===== src/rtl/pll_reconfig_ctrl.sv =====
// pll_reconfig_ctrl
//   Sequences a PLL's dynamic output divider / duty interface. A request is
//   accepted only when the PLL is settled (RUN) or has given up (FAIL). A valid
//   request loads dyn_odiv/dyn_duty, pulses pll_rst for RST_CYCLES cycles, then
//   waits for LOCK_STABLE consecutive cycles of synchronised lock, giving up
//   after LOCK_TIMEOUT cycles. In RUN, any loss of lock is counted and triggers
//   an automatic re-lock.
//
// Ports
//   clk_tb       control clock
//   rst_n        asynchronous active-low reset
//   cfg_req      request level, held by the requester until cfg_ack
//   cfg_odiv     requested divider
//   cfg_duty     requested duty value
//   cfg_ack      one-cycle acceptance pulse
//   cfg_err      one-cycle pulse with cfg_ack when the request is rejected
//   pll_lock     PLL lock, asynchronous to clk_tb
//   pll_rst      PLL reset, active high
//   dyn_odiv     divider value driven to the PLL
//   dyn_duty     duty value driven to the PLL
//   busy         high in RESET or WAIT_LOCK
//   locked       high only in RUN
//   err_timeout  sticky lock-timeout flag
//   err_unlock   sticky loss-of-lock flag
//   unlock_cnt   saturating count of lock losses seen in RUN
module pll_reconfig_ctrl #(
  parameter int DIV_W        = 10,
  parameter int DEF_ODIV     = 100,
  parameter int DEF_DUTY     = 100,
  parameter int RST_CYCLES   = 16,
  parameter int LOCK_STABLE  = 64,
  parameter int LOCK_TIMEOUT = 4096
) (
  input  logic             clk_tb,
  input  logic             rst_n,
  input  logic             cfg_req,
  input  logic [DIV_W-1:0] cfg_odiv,
  input  logic [DIV_W-1:0] cfg_duty,
  output logic             cfg_ack,
  output logic             cfg_err,
  input  logic             pll_lock,
  output logic             pll_rst,
  output logic [DIV_W-1:0] dyn_odiv,
  output logic [DIV_W-1:0] dyn_duty,
  output logic             busy,
  output logic             locked,
  output logic             err_timeout,
  output logic             err_unlock,
  output logic [2:0]       unlock_cnt
);

  localparam logic [1:0] ST_RESET = 2'd0;
  localparam logic [1:0] ST_WAIT  = 2'd1;
  localparam logic [1:0] ST_RUN   = 2'd2;
  localparam logic [1:0] ST_FAIL  = 2'd3;

  localparam int RC_W = $clog2(RST_CYCLES) + 1;
  localparam int ST_W = $clog2(LOCK_STABLE) + 1;
  localparam int TM_W = $clog2(LOCK_TIMEOUT) + 1;

  // Terminal values are compared against the current count, so the transition
  // happens on the edge that completes the last counted cycle.
  localparam logic [RC_W-1:0] RC_LAST = RC_W'(RST_CYCLES - 1);
  localparam logic [ST_W-1:0] ST_LAST = ST_W'(LOCK_STABLE - 1);
  localparam logic [TM_W-1:0] TM_LAST = TM_W'(LOCK_TIMEOUT - 1);

  logic [1:0]       state_q, state_d;
  logic [RC_W-1:0]  rst_cnt_q, rst_cnt_d;
  logic [ST_W-1:0]  stable_q, stable_d;
  logic [TM_W-1:0]  timer_q, timer_d;
  logic             lock_meta_q, lock_s_q, lock_prev_q;
  logic             cfg_ack_q, cfg_ack_d;
  logic             cfg_err_q, cfg_err_d;
  logic [DIV_W-1:0] odiv_q, odiv_d;
  logic [DIV_W-1:0] duty_q, duty_d;
  logic             err_to_q, err_to_d;
  logic             err_ul_q, err_ul_d;
  logic [2:0]       ucnt_q, ucnt_d;

  logic             unlock_ev;
  logic             req_take;
  logic             req_valid;

  // Falling edge of the synchronised lock while running.
  assign unlock_ev = (state_q == ST_RUN) && lock_prev_q && !lock_s_q;

  // A lock loss wins over a simultaneous request; the requester keeps holding
  // cfg_req. The cycle right after an ack is ignored so a requester dropping
  // cfg_req one cycle late is not taken twice.
  assign req_take  = ((state_q == ST_RUN) || (state_q == ST_FAIL)) &&
                     cfg_req && !cfg_ack_q && !unlock_ev;

  assign req_valid = (cfg_odiv != '0) && (cfg_duty != '0) &&
                     ({1'b0, cfg_duty} <= {cfg_odiv, 1'b0});

  always_comb begin
    state_d   = state_q;
    rst_cnt_d = rst_cnt_q;
    stable_d  = stable_q;
    timer_d   = timer_q;
    cfg_ack_d = 1'b0;
    cfg_err_d = 1'b0;
    odiv_d    = odiv_q;
    duty_d    = duty_q;
    err_to_d  = err_to_q;
    err_ul_d  = err_ul_q;
    ucnt_d    = ucnt_q;

    case (state_q)
      ST_RESET: begin
        if (rst_cnt_q == RC_LAST) begin
          state_d   = ST_WAIT;
          rst_cnt_d = '0;
          stable_d  = '0;
          timer_d   = '0;
        end else begin
          rst_cnt_d = rst_cnt_q + RC_W'(1);
        end
      end
      ST_WAIT: begin
        timer_d  = timer_q + TM_W'(1);
        stable_d = lock_s_q ? stable_q + ST_W'(1) : '0;
        if (lock_s_q && (stable_q == ST_LAST)) begin
          state_d = ST_RUN;
        end else if (timer_q == TM_LAST) begin
          state_d  = ST_FAIL;
          err_to_d = 1'b1;
        end
      end
      ST_RUN: begin
        if (unlock_ev) begin
          state_d   = ST_RESET;
          rst_cnt_d = '0;
          err_ul_d  = 1'b1;
          if (ucnt_q != 3'd7) begin
            ucnt_d = ucnt_q + 3'd1;
          end
        end
      end
      default: begin
      end
    endcase

    if (req_take) begin
      cfg_ack_d = 1'b1;
      if (req_valid) begin
        odiv_d    = cfg_odiv;
        duty_d    = cfg_duty;
        err_to_d  = 1'b0;
        err_ul_d  = 1'b0;
        ucnt_d    = 3'd0;
        state_d   = ST_RESET;
        rst_cnt_d = '0;
      end else begin
        cfg_err_d = 1'b1;
      end
    end
  end

  always_ff @(posedge clk_tb or negedge rst_n) begin
    if (!rst_n) begin
      state_q     <= ST_RESET;
      rst_cnt_q   <= '0;
      stable_q    <= '0;
      timer_q     <= '0;
      lock_meta_q <= 1'b0;
      lock_s_q    <= 1'b0;
      lock_prev_q <= 1'b0;
      cfg_ack_q   <= 1'b0;
      cfg_err_q   <= 1'b0;
      odiv_q      <= DIV_W'(DEF_ODIV);
      duty_q      <= DIV_W'(DEF_DUTY);
      err_to_q    <= 1'b0;
      err_ul_q    <= 1'b0;
      ucnt_q      <= 3'd0;
    end else begin
      state_q     <= state_d;
      rst_cnt_q   <= rst_cnt_d;
      stable_q    <= stable_d;
      timer_q     <= timer_d;
      lock_meta_q <= pll_lock;
      lock_s_q    <= lock_meta_q;
      lock_prev_q <= lock_s_q;
      cfg_ack_q   <= cfg_ack_d;
      cfg_err_q   <= cfg_err_d;
      odiv_q      <= odiv_d;
      duty_q      <= duty_d;
      err_to_q    <= err_to_d;
      err_ul_q    <= err_ul_d;
      ucnt_q      <= ucnt_d;
    end
  end

  assign cfg_ack     = cfg_ack_q;
  assign cfg_err     = cfg_err_q;
  assign pll_rst     = (state_q == ST_RESET);
  assign busy        = (state_q == ST_RESET) || (state_q == ST_WAIT);
  assign locked      = (state_q == ST_RUN);
  assign dyn_odiv    = odiv_q;
  assign dyn_duty    = duty_q;
  assign err_timeout = err_to_q;
  assign err_unlock  = err_ul_q;
  assign unlock_cnt  = ucnt_q;

endmodule


===== config.mk =====
export PLATFORM = ihp-sg13g2
export DESIGN_NAME = pll_reconfig_ctrl
export DESIGN_NICKNAME = d
export VERILOG_FILES = /design/src/rtl/pll_reconfig_ctrl.sv
export SDC_FILE = /design/constraint.sdc
export NUM_CORES = 1
export LEC_CHECK = 0
export BUFFER_PORTS_ARGS = -buffer_cell sg13g2_buf_4
export CAP_MARGIN = 15
export CORE_ASPECT_RATIO = 0.5
export CORE_UTILIZATION = 40
export CTS_BUF_LIST = sg13g2_buf_4 sg13g2_buf_8
export CTS_CLUSTER_SIZE = 4
export DETAILED_ROUTE_END_ITERATION = 10
export PLACE_DENSITY = 0.72
export RECOVER_POWER = 100
export SKIP_CTS_REPAIR_TIMING = 1
export SLEW_MARGIN = 10
export SYNTH_ARGS = -nofsm -noshare
export SYNTH_HDL_FRONTEND = slang
export SYNTH_SLANG_ARGS = --single-unit

===== constraint.sdc =====
create_clock -name clk_tb -period 2 [get_ports clk_tb]
set_clock_uncertainty 0.15 [all_clocks]
set_input_delay 0.4 -clock clk_tb [delete_from_list [all_inputs] [get_ports clk_tb]]
set_output_delay 0.4 -clock clk_tb [all_outputs]
set_load 0.02 [all_outputs]

===== ihp-sg13g2_excerpts/config.mk =====
# From ihp-sg13g2/config.mk (excerpt)
# A value set with ?= is a default, which the design's own settings replace.
export DONT_USE_CELLS += \
sg13g2_lgcp_1 \
sg13g2_sighold \
sg13g2_slgcp_1 \
sg13g2_dfrbp_2
export IO_PLACER_V ?= Metal2
export IO_PLACER_H ?= Metal3
export CORE_MARGIN ?= 17.5
export PLACE_DENSITY ?= 0.65
export MIN_ROUTING_LAYER    ?= Metal2
export MAX_ROUTING_LAYER    ?= Metal5

===== ihp-sg13g2_excerpts/tech.lef =====
# From ihp-sg13g2/lef/sg13g2_tech.lef (excerpt)
LAYER Metal1
  TYPE ROUTING ;
  DIRECTION HORIZONTAL ;
  PITCH 0.42 ;
  WIDTH 0.16 ;
END Metal1
LAYER Metal2
  TYPE ROUTING ;
  DIRECTION VERTICAL ;
  PITCH 0.48 ;
  WIDTH 0.20 ;
END Metal2
LAYER Metal3
  TYPE ROUTING ;
  DIRECTION HORIZONTAL ;
  PITCH 0.42 ;
  WIDTH 0.20 ;
END Metal3
LAYER Metal4
  TYPE ROUTING ;
  DIRECTION VERTICAL ;
  PITCH 0.48 ;
  WIDTH 0.20 ;
END Metal4
LAYER Metal5
  TYPE ROUTING ;
  DIRECTION HORIZONTAL ;
  PITCH 0.42 ;
  WIDTH 0.20 ;
END Metal5
# From ihp-sg13g2/lef/sg13g2_stdcell.lef (excerpt)
SITE CoreSite
  CLASS CORE ;
  SIZE 0.48 BY 3.78 ;
END CoreSite

===== ihp-sg13g2_excerpts/setRC.tcl =====
# From ihp-sg13g2/setRC.tcl (excerpt)
# kohm/um and pF/um, for estimates until the routed wires are extracted.
set_layer_rc -layer Metal2 -resistance 2.53519E-03 -capacitance 1.69121E-04
set_layer_rc -layer Metal3 -resistance 1.54329E-03 -capacitance 1.82832E-04
set_layer_rc -layer Metal4 -resistance 6.31424E-04 -capacitance 1.66454E-04
set_layer_rc -layer Metal5 -resistance 6.84051E-04 -capacitance 8.57431E-05
set_wire_rc -signal -resistance 2.07259E-03 -capacitance 1.73072E-04
set_wire_rc -clock -resistance 2.48603E-03 -capacitance 1.44812E-04

===== ihp-sg13g2_excerpts/cells.lib =====
/* Excerpt of the cell library that the flow read, with its values unchanged. Cells: for some kinds
   of gate, the type with the most total area after synthesis of the first run. It also covers part
   of the worst setup path after synthesis of the first run. Delay tables are given for some arcs of
   that path. Of an arc's conditions, only those that set its delay on the path are kept. Everything
   else is left out. */
/* ihp-sg13g2/lib/sg13g2_stdcell_typ_1p20V_25C.lib */
library (sg13g2_stdcell_typ_1p20V_25C) {
  delay_model : table_lookup;
  capacitive_load_unit (1,pf);
  leakage_power_unit : "1pW";
  time_unit : "1ns";
  voltage_unit : "1V";
  nom_temperature : 25;
  nom_voltage : 1.2;
  operating_conditions (sg13g2_stdcell_typ_1p20V_25C) {
    process : 1;
    temperature : 25;
    voltage : 1.2;
  }
  lu_table_template (TIMING_DELAY_7x7ds1) {
    variable_1 : input_net_transition;
    variable_2 : total_output_net_capacitance;
  }
  cell (sg13g2_a21o_1) {
    area : 12.7008;
    pin (X) {
      direction : "output";
      function : "((A1*A2)+B1)";
      max_capacitance : 0.3;
      timing () {
        related_pin : "B1";
        timing_sense : positive_unate;
        timing_type : combinational;
        when : "(A1 * !A2)";
        cell_fall (TIMING_DELAY_7x7ds1) {
          index_1 ("0.0186, 0.0966, 0.174, 0.3294, 0.6408, 1.263, 2.5074");
          index_2 ("0.001, 0.0234, 0.039, 0.0648, 0.108, 0.18, 0.3");
          values ( \
            "0.0901402, 0.154753, 0.190701, 0.248833, 0.345181, 0.505336, 0.771759", \
            "0.12255, 0.187535, 0.223801, 0.282021, 0.378277, 0.538487, 0.805015", \
            "0.146158, 0.212662, 0.249121, 0.307515, 0.404032, 0.564307, 0.83072", \
            "0.180788, 0.24963, 0.286374, 0.344934, 0.441959, 0.602351, 0.869126", \
            "0.228856, 0.303456, 0.340949, 0.39918, 0.496167, 0.656833, 0.923722", \
            "0.291131, 0.376099, 0.414691, 0.472539, 0.569275, 0.729958, 0.997325", \
            "0.370661, 0.475097, 0.517637, 0.578478, 0.676273, 0.835808, 1.10286" \
          );
        }
      }
    }
    pin (A1) {
      direction : "input";
      capacitance : 0.00271758;
    }
    pin (A2) {
      direction : "input";
      capacitance : 0.00280734;
    }
    pin (B1) {
      direction : "input";
      capacitance : 0.00263163;
    }
  }
  cell (sg13g2_dfrbpq_1) {
    area : 48.9888;
    cell_leakage_power : 510.516;
    pin (Q) {
      direction : "output";
      function : "IQ";
      max_capacitance : 0.3;
    }
    pin (CLK) {
      direction : "input";
      capacitance : 0.00276968;
    }
    pin (D) {
      direction : "input";
      capacitance : 0.00141962;
    }
    pin (RESET_B) {
      direction : "input";
      capacitance : 0.00508666;
    }
    ff (IQ,IQN) {
      clear : "RESET_B'";
      clocked_on : "CLK";
      next_state : "D";
    }
  }
  cell (sg13g2_mux2_1) {
    area : 18.144;
    cell_leakage_power : 246.339;
    pin (X) {
      direction : "output";
      function : "(!S*A0)+(S*A1)";
      max_capacitance : 0.3;
    }
    pin (A0) {
      direction : "input";
      capacitance : 0.00278055;
    }
    pin (A1) {
      direction : "input";
      capacitance : 0.00288461;
    }
    pin (S) {
      direction : "input";
      capacitance : 0.00505031;
    }
  }
  cell (sg13g2_nand3_1) {
    area : 9.072;
    cell_leakage_power : 87.1848;
    pin (Y) {
      direction : "output";
      function : "!(A*B*C)";
      max_capacitance : 0.3;
    }
    pin (A) {
      direction : "input";
      capacitance : 0.00287977;
    }
    pin (B) {
      direction : "input";
      capacitance : 0.00300949;
    }
    pin (C) {
      direction : "input";
      capacitance : 0.00297917;
    }
  }
  cell (sg13g2_nor2_1) {
    area : 7.2576;
    cell_leakage_power : 82.9235;
    pin (Y) {
      direction : "output";
      function : "!(A+B)";
      max_capacitance : 0.3;
    }
    pin (A) {
      direction : "input";
      capacitance : 0.00304068;
    }
    pin (B) {
      direction : "input";
      capacitance : 0.00291906;
    }
  }
  cell (sg13g2_nor3_1) {
    area : 9.072;
    pin (Y) {
      direction : "output";
      function : "!(A+B+C)";
      max_capacitance : 0.3;
      timing () {
        related_pin : "B";
        timing_sense : negative_unate;
        timing_type : combinational;
        cell_fall (TIMING_DELAY_7x7ds1) {
          index_1 ("0.0186, 0.0966, 0.174, 0.3294, 0.6408, 1.263, 2.5074");
          index_2 ("0.001, 0.0234, 0.039, 0.0648, 0.108, 0.18, 0.3");
          values ( \
            "0.0273602, 0.0768107, 0.110157, 0.165141, 0.257053, 0.410222, 0.665257", \
            "0.0555303, 0.123415, 0.159222, 0.215354, 0.307246, 0.460181, 0.715334", \
            "0.071386, 0.158705, 0.200644, 0.26168, 0.356224, 0.509528, 0.764505", \
            "0.0924749, 0.211859, 0.265388, 0.339547, 0.445844, 0.605727, 0.861685", \
            "0.12004, 0.28928, 0.362413, 0.460102, 0.592818, 0.779161, 1.054", \
            "0.152371, 0.3957, 0.500718, 0.635132, 0.816247, 1.05449, 1.38434", \
            "0.185397, 0.52852, 0.68235, 0.879703, 1.13179, 1.46298, 1.8961" \
          );
        }
      }
    }
    pin (A) {
      direction : "input";
      capacitance : 0.00301098;
    }
    pin (B) {
      direction : "input";
      capacitance : 0.00302226;
    }
    pin (C) {
      direction : "input";
      capacitance : 0.00289876;
    }
  }
  cell (sg13g2_o21ai_1) {
    area : 9.072;
    cell_leakage_power : 126.64;
    pin (Y) {
      direction : "output";
      function : "!((A1+A2)*B1)";
      max_capacitance : 0.3;
    }
    pin (A1) {
      direction : "input";
      capacitance : 0.00337155;
    }
    pin (A2) {
      direction : "input";
      capacitance : 0.0033406;
    }
    pin (B1) {
      direction : "input";
      capacitance : 0.00320963;
    }
  }
}

# After elaboration in Yosys (flattened, before gate mapping)
# Index checks and enable logic that the tools add are counted.
dict set report word_totals {
  elab_cells 80
  output_inout_bits 30
  in_bits 24
  register_bits 57
}
dict set report op_classes {
  n_mux 34
  n_addsub 4
  eq_ne 8
  reduce_logical 19
  n_lt_le_gt_ge 1
}
# operator n
set op_table {}
lappend op_table {{one-hot mux 13 bit (2 select lines)} 1}
lappend op_table {{two-way mux 5 bit} 4}
lappend op_table {{nonzero test 10 bit} 2}
lappend op_table {{two-way mux 3 bit} 5}
lappend op_table {{two-way mux 7 bit} 2}
lappend op_table {{one-hot mux 7 bit (2 select lines)} 1}
lappend op_table {{adder 13 x 1 -> 13 bit (second input constant)} 1}
lappend op_table {{== test 13 x 12 -> 1 bit (second input constant)} 1}
lappend op_table {{two-way mux 13 bit} 1}
lappend op_table {{two-way mux 1 bit} 12}
lappend op_table {{two-way mux 2 bit} 6}
lappend op_table {{less-or-equal comparator 10 x 11 -> 1 bit} 1}
lappend op_table {{one-hot mux 5 bit (2 select lines)} 1}
lappend op_table {{logical AND 1 bit} 8}
lappend op_table {{adder 7 x 1 -> 7 bit (second input constant)} 1}
lappend op_table {{== test 7 x 6 -> 1 bit (second input constant)} 1}
lappend op_table {{one-hot mux 2 bit (3 select lines)} 1}
lappend op_table {{adder 5 x 1 -> 5 bit (second input constant)} 1}
lappend op_table {{== test 5 x 4 -> 1 bit (second input constant)} 1}
lappend op_table {{== test 2 bit (second input constant)} 2}
lappend op_table {{AND reduction 2 bit} 2}
lappend op_table {{adder 3 x 1 -> 3 bit (second input constant)} 1}
lappend op_table {{logical NOT 1 bit} 3}
lappend op_table {{!= test 3 bit (second input constant)} 1}
lappend op_table {{other kinds (5)} 6}

# Depth between registers and ports, before layout
# Gate-level depths: netlist of the first run.
dict set report depth {
  word_depth 7
  mapped_depth 9
  depth_no_buf 7
}

# Worst setup path before layout of the first run
# OpenSTA, ideal clock, no wires.
dict set report synth_path {
  kind {input port to flip-flop}
  from {input port cfg_odiv[2]}
  to {register duty_q[5], in the netlist dyn_duty[5]}
  n_path_buf 2
  cell_stages 9
  arrival_ps 1313
  slack_ps 419
  cell_sequence {xor2_1 > a21o_1 > nor3_1 > nor3_1 > nor4_1 > nor2b_1 > buf_4 > buf_4 > mux2_1}
}
dict set report synth_via {
  elab_chain_len 4
  word_cells_on_any_way 5
  classes_between {1 x order compare; 4 x reduce/logical}
}
# element line
set synth_rtl {}
lappend synth_rtl {{from (decl)} 37} ;# input logic [DIV_W-1:0] cfg_odiv,
lappend synth_rtl {{parallel branches: the longest is 2 deep, another holds less-or-equal comparator 10 x 11 -> 1 bit} --}
lappend synth_rtl {{logical AND 1 bit (*)} 93} ;# assign req_valid = (cfg_odiv != '0) && (cfg_duty != '0) &&
lappend synth_rtl {{AND reduction 2 bit (no line) (*)} --}
lappend synth_rtl {{to (signal assigned)} 172} ;# duty_q <= DIV_W'(DEF_DUTY);
lappend synth_rtl {{to (signal assigned)} 187} ;# duty_q <= duty_d;
lappend synth_rtl {{to (decl)} 75} ;# logic [DIV_W-1:0] duty_q, duty_d;
# Mark *: on every way between the ends.
# A chain may end at the register's enable or synchronous reset.

# Worst setup path in the final report of the first run
dict set report layout_path {
  from {input port cfg_duty[4]}
  to {register state_q[0]}
}
dict set report layout_via {
  elab_chain_len 5
  word_cells_on_any_way 6
  classes_between {1 x order compare; 2 x mux; 3 x reduce/logical}
}
# element line
set layout_rtl {}
lappend layout_rtl {{from (decl)} 38} ;# input logic [DIV_W-1:0] cfg_duty,
lappend layout_rtl {{parallel branches: the longest is 2 deep, another holds less-or-equal comparator 10 x 11 -> 1 bit} --}
lappend layout_rtl {{logical AND 1 bit (*)} 93}
lappend layout_rtl {{two-way mux 2 bit (*)} 146} ;# if (req_valid) begin
lappend layout_rtl {{two-way mux 2 bit (*)} 144} ;# if (req_take) begin
lappend layout_rtl {{net state_d[0]} 67} ;# logic [1:0] state_q, state_d;
lappend layout_rtl {{to (signal assigned)} 177} ;# state_q <= state_d;
lappend layout_rtl {{to (decl)} 67}
# Mark *: on every way through the listed nets, which the timed path passes.

# Cells and area after synthesis of the first run, for the excerpt's cell types
# cell_type n area_um2
set synth_cells_by_type {}
lappend synth_cells_by_type {dfrbpq_1 57 2792.4}
lappend synth_cells_by_type {mux2_1 20 362.9}
lappend synth_cells_by_type {o21ai_1 32 290.3}
lappend synth_cells_by_type {nor2_1 30 217.7}
lappend synth_cells_by_type {nand3_1 18 163.3}
lappend synth_cells_by_type {nor3_1 12 108.9}
lappend synth_cells_by_type {a21o_1 6 76.2}
lappend synth_cells_by_type {{other types (23)} 121 1139.3}
lappend synth_cells_by_type {total 296 5150.9}

# Worst setup path after synthesis of the first run, arc by arc
# OpenSTA, ideal clock, no wires.
dict set report synth_path_start {
  kind {input port to flip-flop}
  input_arrival_ns 0.4000
}
# cell_type arc edge_in_out in_slew_ns fanout load_cap_pF arc_delay_ns t_out_ns
set synth_path_arcs {}
lappend synth_path_arcs {xor2_1 {A to X} {fall to fall} 0.0000 1 0.0026 0.0850 0.4850}
lappend synth_path_arcs {a21o_1 {B1 to X} {fall to fall} 0.0344 2 0.0061 0.1113 0.5964}
lappend synth_path_arcs {nor3_1 {A to Y} {fall to rise} 0.0365 1 0.0030 0.1005 0.6969}
lappend synth_path_arcs {nor3_1 {B to Y} {rise to fall} 0.0791 1 0.0030 0.0550 0.7519}
lappend synth_path_arcs {nor4_1 {B to Y} {fall to rise} 0.0350 2 0.0060 0.1760 0.9279}
lappend synth_path_arcs {nor2b_1 {A to Y} {rise to fall} 0.1627 1 0.0036 0.0638 0.9916}
lappend synth_path_arcs {buf_4 {A to X} {fall to fall} 0.0444 5 0.0197 0.0878 1.0794}
lappend synth_path_arcs {buf_4 {A to X} {fall to fall} 0.0308 10 0.0500 0.1024 1.1818}
lappend synth_path_arcs {mux2_1 {S to X} {fall to rise} 0.0523 1 0.0014 0.1312 1.3130}
dict set report synth_capture {
  arrival_ns 1.3130
  required_time_ns 1.7323
  slack_ns 0.4192
}

==> flow_metrics.tcl, run 1 <==
set metrics [dict create \
    drtPass1Iterations 4 \
    drt.antenna.violating_nets 0 \
    syn_area_per_cell_um2 17.4 \
    nets 403 \
    syn_inst 296 \
    clock-sinks 57 \
    pin_count 54 \
    cp_top_family "simple AND/OR/NAND/NOR gates" \
    finalSetupTns_ns 0 \
    syn_nets 320 \
    clkTransAtPathRegs_ns 0.03 \
    drt_iter0_drc 147 \
    yosys_warnings 1 \
    cp_num_buf_inv 3 \
    max_stage_delay_ns 0.20 \
    violations "fanout limit" \
    area_growth_pct 19.6 \
    fp.dieW_um 195 \
    wl_um 9520 \
    clock_latency_ns 0.22 \
    crit_start "cfg_duty[4]" \
    slew-limit-headroom_pct 89.0 \
    drive_gt1_share_pct 10.4 \
    cts_buffers 17 \
    wl_per_cell_um 24.8 \
    startpoint_type "primary input" \
    synth_cell_types 30 \
    slew_viol_final 0 \
    yosysSeqAreaShare_pct 54.2 \
    crit_required_ns 1.93 \
    gp_congestion 0.503 \
    hold_viol_final 0 \
    antenna_cells 0 \
    place_hpwl_um 7520 \
    reg2reg_to "err_timeout" \
    setup_violations 0 \
    worst_pin_slew_ns 0.275 \
    fmax_ghz 0.578 \
    cp.arrival_ns 1.66 \
    ir_drop_mv 5.33 \
    grt_max_degree 17 \
    yosys-top-cells-area "dfrbpq_1 54%, mux2_1 7.0%, o21ai_1 5.6%" \
    drc 0 \
    path_cells "buf_1 -> nor2b_1 -> o21ai_1 -> a22oi_1 -> nor3_1 -> nor4_1 -> nor2b_1 -> buf_2 -> buf_2 -> a221oi_1" \
    htree_levels 4 \
    vias 2294 \
    synth_area_um2 5150 \
    crit_path_end_kind "flop" \
    synth-seq-cells 57 \
    hold_class "reg -> reg" \
    outcome "complete, but fails checks" \
    worst-setup-path-type "in -> reg" \
    netlist.area_leader.share_pct 54.2 \
    r2r_cells 7 \
    crit-reg2reg-launch "timer_q[1]" \
    max_cap_viol_count 0 \
    taps 0 \
    cp-endpoint "state_q[0]" \
    crit_path_top_delay_cell "nor4_1" \
    power.density_nw_per_um2 643 \
    cp_max_fo 8 \
    yosysTopAreaCell "dfrbpq_1" \
    rrSetupSlack_ns 0.40 \
    grt_pass1_vias 2445 \
    p_leak_nw 406 \
    clk_path_buf_depth 2 \
    grt_pass1_wl_um 15600 \
    port_buffers 53 \
    total_power_w 0.00396 \
    multi_input_area_um2 2100 \
    track_usage_pct 5.90 \
    fin_crit_sh_pct 86.6 \
    rows 20 \
    overflow 0 \
    grt_setup_unrepaired "no" \
    root_buffer "buf_8" \
    cts_tree "done" \
    initial_core_util_pct 42.6 \
    cp.depth 10 \
    fin_crit_ns 1.73 \
    regArea_um2 2790 \
    fill_cells 683 \
    chipHeight_um 115 \
    drv_fanout 1 \
    via_per_inst 5.97 \
    dieArea_um2 22500 \
    antenna_found_initial 0 \
    core_um2 12100 \
]
==> sequential cells by signal (all words and copies together) (netlist names) <==
name / cells
unlock_cnt: 3
cfg_ack: 1
err_unlock: 1
stable_q: 7
dyn_odiv: 10
lock_prev_q: 1
rst_cnt_q: 5
lock_meta_q: 1
err_timeout: 1
timer_q: 13
dyn_duty: 10
state_q: 2
cfg_err: 1
lock_s_q: 1
==> synth_stat cells <==
cell / number
a22oi_1: 4
a21o_1: 6
or3_1: 1
nor2_1: 30
nand4_1: 3
xnor2_1: 6
nand2b_1: 8
nor2b_1: 7
and4_1: 3
nand3_1: 18
a221oi_1: 2
nor3_2: 1
nand3b_1: 2
a21oi_1: 12
buf_8: 1
dfrbpq_1: 57
nand2_1: 19
buf_4: 3
nor2_2: 1
inv_1: 24
buf_2: 3
and3_2: 1
mux2_1: 20
xor2_1: 5
nor4_1: 5
nor3_1: 12
buf_1: 4
and2_1: 5
and4_2: 1
o21ai_1: 32
==> worst min path at each step <==
stage / cells past startpoint / to / from / slack [ns]
final: 0 / lock_s_q / lock_meta_q / 0.05
after global routing: 0 / lock_s_q / lock_meta_q / 0.05
after CTS: 0 / lock_s_q / lock_meta_q / 0.05
after detailed placement: 0 / lock_s_q / lock_meta_q / 0.04
after global placement: 0 / lock_s_q / lock_meta_q / 0.04
after floorplan: 0 / lock_s_q / lock_meta_q / 0.03
==> power by group <==
part / total [W] / internal [W] / switching (W)
Combinational: 0.000778 / 0.000328 / 0.000450
Clock: 0.000963 / 0.000626 / 0.000336
Sequential: 0.00222 / 0.00205 / 0.000169
==> worst reg2reg max path: stages (launching register included) <==
cell and delay (ns):
dfrbpq_1 0.22, and4_1 0.25, and4_1 0.24, and3_1 0.19, nand3_1 0.17, nor3_2 0.11, a21oi_1 0.09, nor2_1 0.07
==> per-stage QoR <==
stage / util (%) / instances / hold WS (ns) / setup slack [ns] / area (um2)
finish: 51.0 / 384 / 0.0479 / 0.269 / 6160
global placement: 49.3 / 360 / 0.0372 / 0.112 / 5960
detailed placement: 49.3 / 360 / 0.0420 / 0.101 / 5960
global route: 51.0 / 384 / 0.0508 / 0.149 / 6160
CTS: 53.0 / 384 / 0.0469 / 0.330 / 6400
floorplan: - / 296 / 0.0336 / 0.419 / 5150
==> final cells by class <==
cell class | count | area share, %
sequential | 57 | 45.3
clock buffer | 17 | 6.51
multi-input combinational | 204 | 34.1
clock inverter | 7 | 0.618
inverter | 24 | 2.12
timing repair buffer | 75 | 11.4
==> layout by cell type (no fill, tap or decap), types with 6 or more instances in the layout <==
cell	netlist	layout
a21o_1	6	6
a21oi_1	12	12
buf_1	4	52
buf_4	3	20
buf_8	1	17
dfrbpq_1	57	57
inv_1	24	31
mux2_1	20	20
nand2_1	19	19
nand2b_1	8	8
nand3_1	18	18
nor2_1	30	31
nor2b_1	7	7
nor3_1	12	12
o21ai_1	32	32
xnor2_1	6	6
==> cell families (layout without fill, tap and decap cells) <==
kind of cell           count (synthesis)  after routing  share of synthesized area [%]
buffers and inverters                 35            123                           4.93
AND/OR/NAND/NOR                      117            117                           20.1
AO/OA/AOI/OAI                         56             56                           10.6
multiplexers                          20             20                           7.04
XOR/XNOR                              11             11                           3.10
flip-flops                            57             57                           54.2
==> routing by layer <==
metal   vias up  GRT usage, %  wire [um]
Metal1     1236             -          -
Metal2     1021          15.6       5600
Metal3       37          8.79       3790
Metal4        0             0        127
Metal5        -             0          0
Power figures use the tool's default switching activity.
==> run 2: changes to the inputs <==
Settings changed: CORE_ASPECT_RATIO 0.5 to unset.
==> run 2 against run 1 <==
The run still ends with fanout limit unresolved. Flip-flop and latch count is the same. Final cell count grew 1.0%. Clock-buffer cell count unchanged. Non-clock buffer count grew 4. Critical endpoint is now err_timeout. Highest routed layer unchanged.
==> flow_metrics.tcl, run 2 (synthesized netlist as in run 1, its figures left out) <==
set metrics [dict create \
    outcome "complete, but fails checks" \
    violations "fanout limit" \
    max_cap_viol_count 0 \
    fmax_ghz 0.603 \
    antenna_found_initial 0 \
    worst_pin_slew_ns 0.222 \
    grt_setup_unrepaired "no" \
    switchingPower_w 0.000962 \
    track_usage_pct 6.38 \
    largest_register "timer_q" \
    wl_um 9600 \
    vias 2360 \
    root_buffer "buf_4" \
    overflow 0 \
    drive_gt1_share_pct 9.79 \
    pin_count 54 \
    drt.antenna.violating_nets 0 \
    place_area_um2 5980 \
    internal_power_w 0.00299 \
    setup_ws_ns 0.343 \
    clock-sinks 57 \
    area_growth_pct 20.0 \
    rows 29 \
    slew_viol_final 0 \
    taps 0 \
    place_hpwl_um 7540 \
    metal3_wirelength_um 4460 \
    fp.dieW_um 148 \
    grt_max_degree 17 \
    hold_viol_final 0 \
    whs_ns 0.0425 \
    clk_path_buf_depth 2 \
    nets 407 \
    core_um2 12400 \
    via_per_inst 6.08 \
    preCtsSetupSlack_ns 0.156 \
    largest_reg_flops 13 \
    fin_area_um2 6180 \
    port_buffers 53 \
    cts_buffers 17 \
    slew-limit-headroom_pct 91.2 \
    p_clk_share_pct 23.9 \
    drc 0 \
    hold_class "reg -> reg" \
    htree_levels 4 \
    grt_pass1_wl_um 15700 \
    dieArea_um2 22000 \
    antenna_cells 0 \
    gp_congestion 0.555 \
    metal4_length_um 109 \
    power.density_nw_per_um2 639 \
    fin_crit_sh_pct 82.9 \
    pwr-share-seq_pct 56.3 \
    clkTransAtPathRegs_ns 0.03 \
    fin_crit_ns 1.66 \
    p_sw_share_pct 24.3 \
    crit_path_end_kind "flop" \
    metal2_length_um 5030 \
    setup_violations 0 \
    crit_required_ns 2.06 \
    cp.arrival_ns 1.72 \
    final_cell_mix "57 x dfrbpq_1, 57 x buf_1, 32 x o21ai_1" \
    ir_drop_mv 5.23 \
    clock_latency_ns 0.33 \
    wl_per_cell_um 24.7 \
    p_comb_share_pct 19.8 \
    startpoint_type "flop" \
    cp_max_fo 6 \
    drtPass1Iterations 4 \
    drt_iter0_drc 137 \
    initial_core_util_pct 41.7 \
    chipHeight_um 148 \
    drv_fanout 1 \
    p_leak_nw 421 \
    total_power_w 0.00395 \
    finalSetupTns_ns 0 \
    cts_tree "done" \
    worst-setup-path-type "reg -> reg" \
    grt_pass1_vias 2463 \
]
[run 2: worst max-delay path, stage by stage (launching register included)]
cell and delay, ns:
dfrbpq_1 0.23, and4_1 0.25, and4_1 0.24, and3_1 0.19
nand3_1 0.16, nor3_1 0.15, a21oi_1 0.11, nor2_2 0.05
[run 2: layout make-up]
cell class | instances | area (um2)
Fill cell | 711 | 6180
Sequential cell | 57 | 2790
Multi-Input combinational cell | 204 | 2100
Timing Repair Buffer | 79 | 735
Clock buffer | 17 | 392
Inverter | 24 | 131
Clock inverter | 7 | 38.1
[run 2: final timing paths]
| kind | from | endpoint | slack, ns | cells past startpoint |
|---|---|---|---|---|
| min in group asynchronous | rst_n | dyn_odiv[8] | 0.16 | 1 |
| hold / removal | lock_meta_q | lock_s_q | 0.04 | 0 |
| setup reg to reg | timer_q[2] | err_timeout | 0.34 | 7 |
| hold reg to reg | lock_meta_q | lock_s_q | 0.04 | 0 |
| setup / recovery | timer_q[2] | err_timeout | 0.34 | 7 |
| max in group asynchronous | rst_n | err_timeout | 1.02 | 3 |
[run 2: power by group through the flow]
stage	Clock [W]	Sequential (W)	Combinational, W
after floorplan	0	0.00230	0.000419
after global placement	0	0.00225	0.000925
after detailed placement	0	0.00225	0.000954
after CTS	0.000960	0.00224	0.000952
after global routing	0.00102	0.00227	0.000873
final	0.000945	0.00223	0.000781
[run 2: per-stage QoR]
stage / std cells / utilization, %
global placement: 363 / 48.4
floorplan: 296 / -
finish: 388 / 50.0
detailed placement: 363 / 48.4
CTS: 387 / 51.9
global route: 388 / 50.0
[run 2: routing by layer]
metal / GRT usage, % / up-vias / part of all wire [%]
Metal5: 0 / - / 0
Metal4: 0 / 0 / 1.1
Metal3: 10.1 / 27 / 46
Metal2: 16.0 / 1090 / 52
Metal1: - / 1243 / -
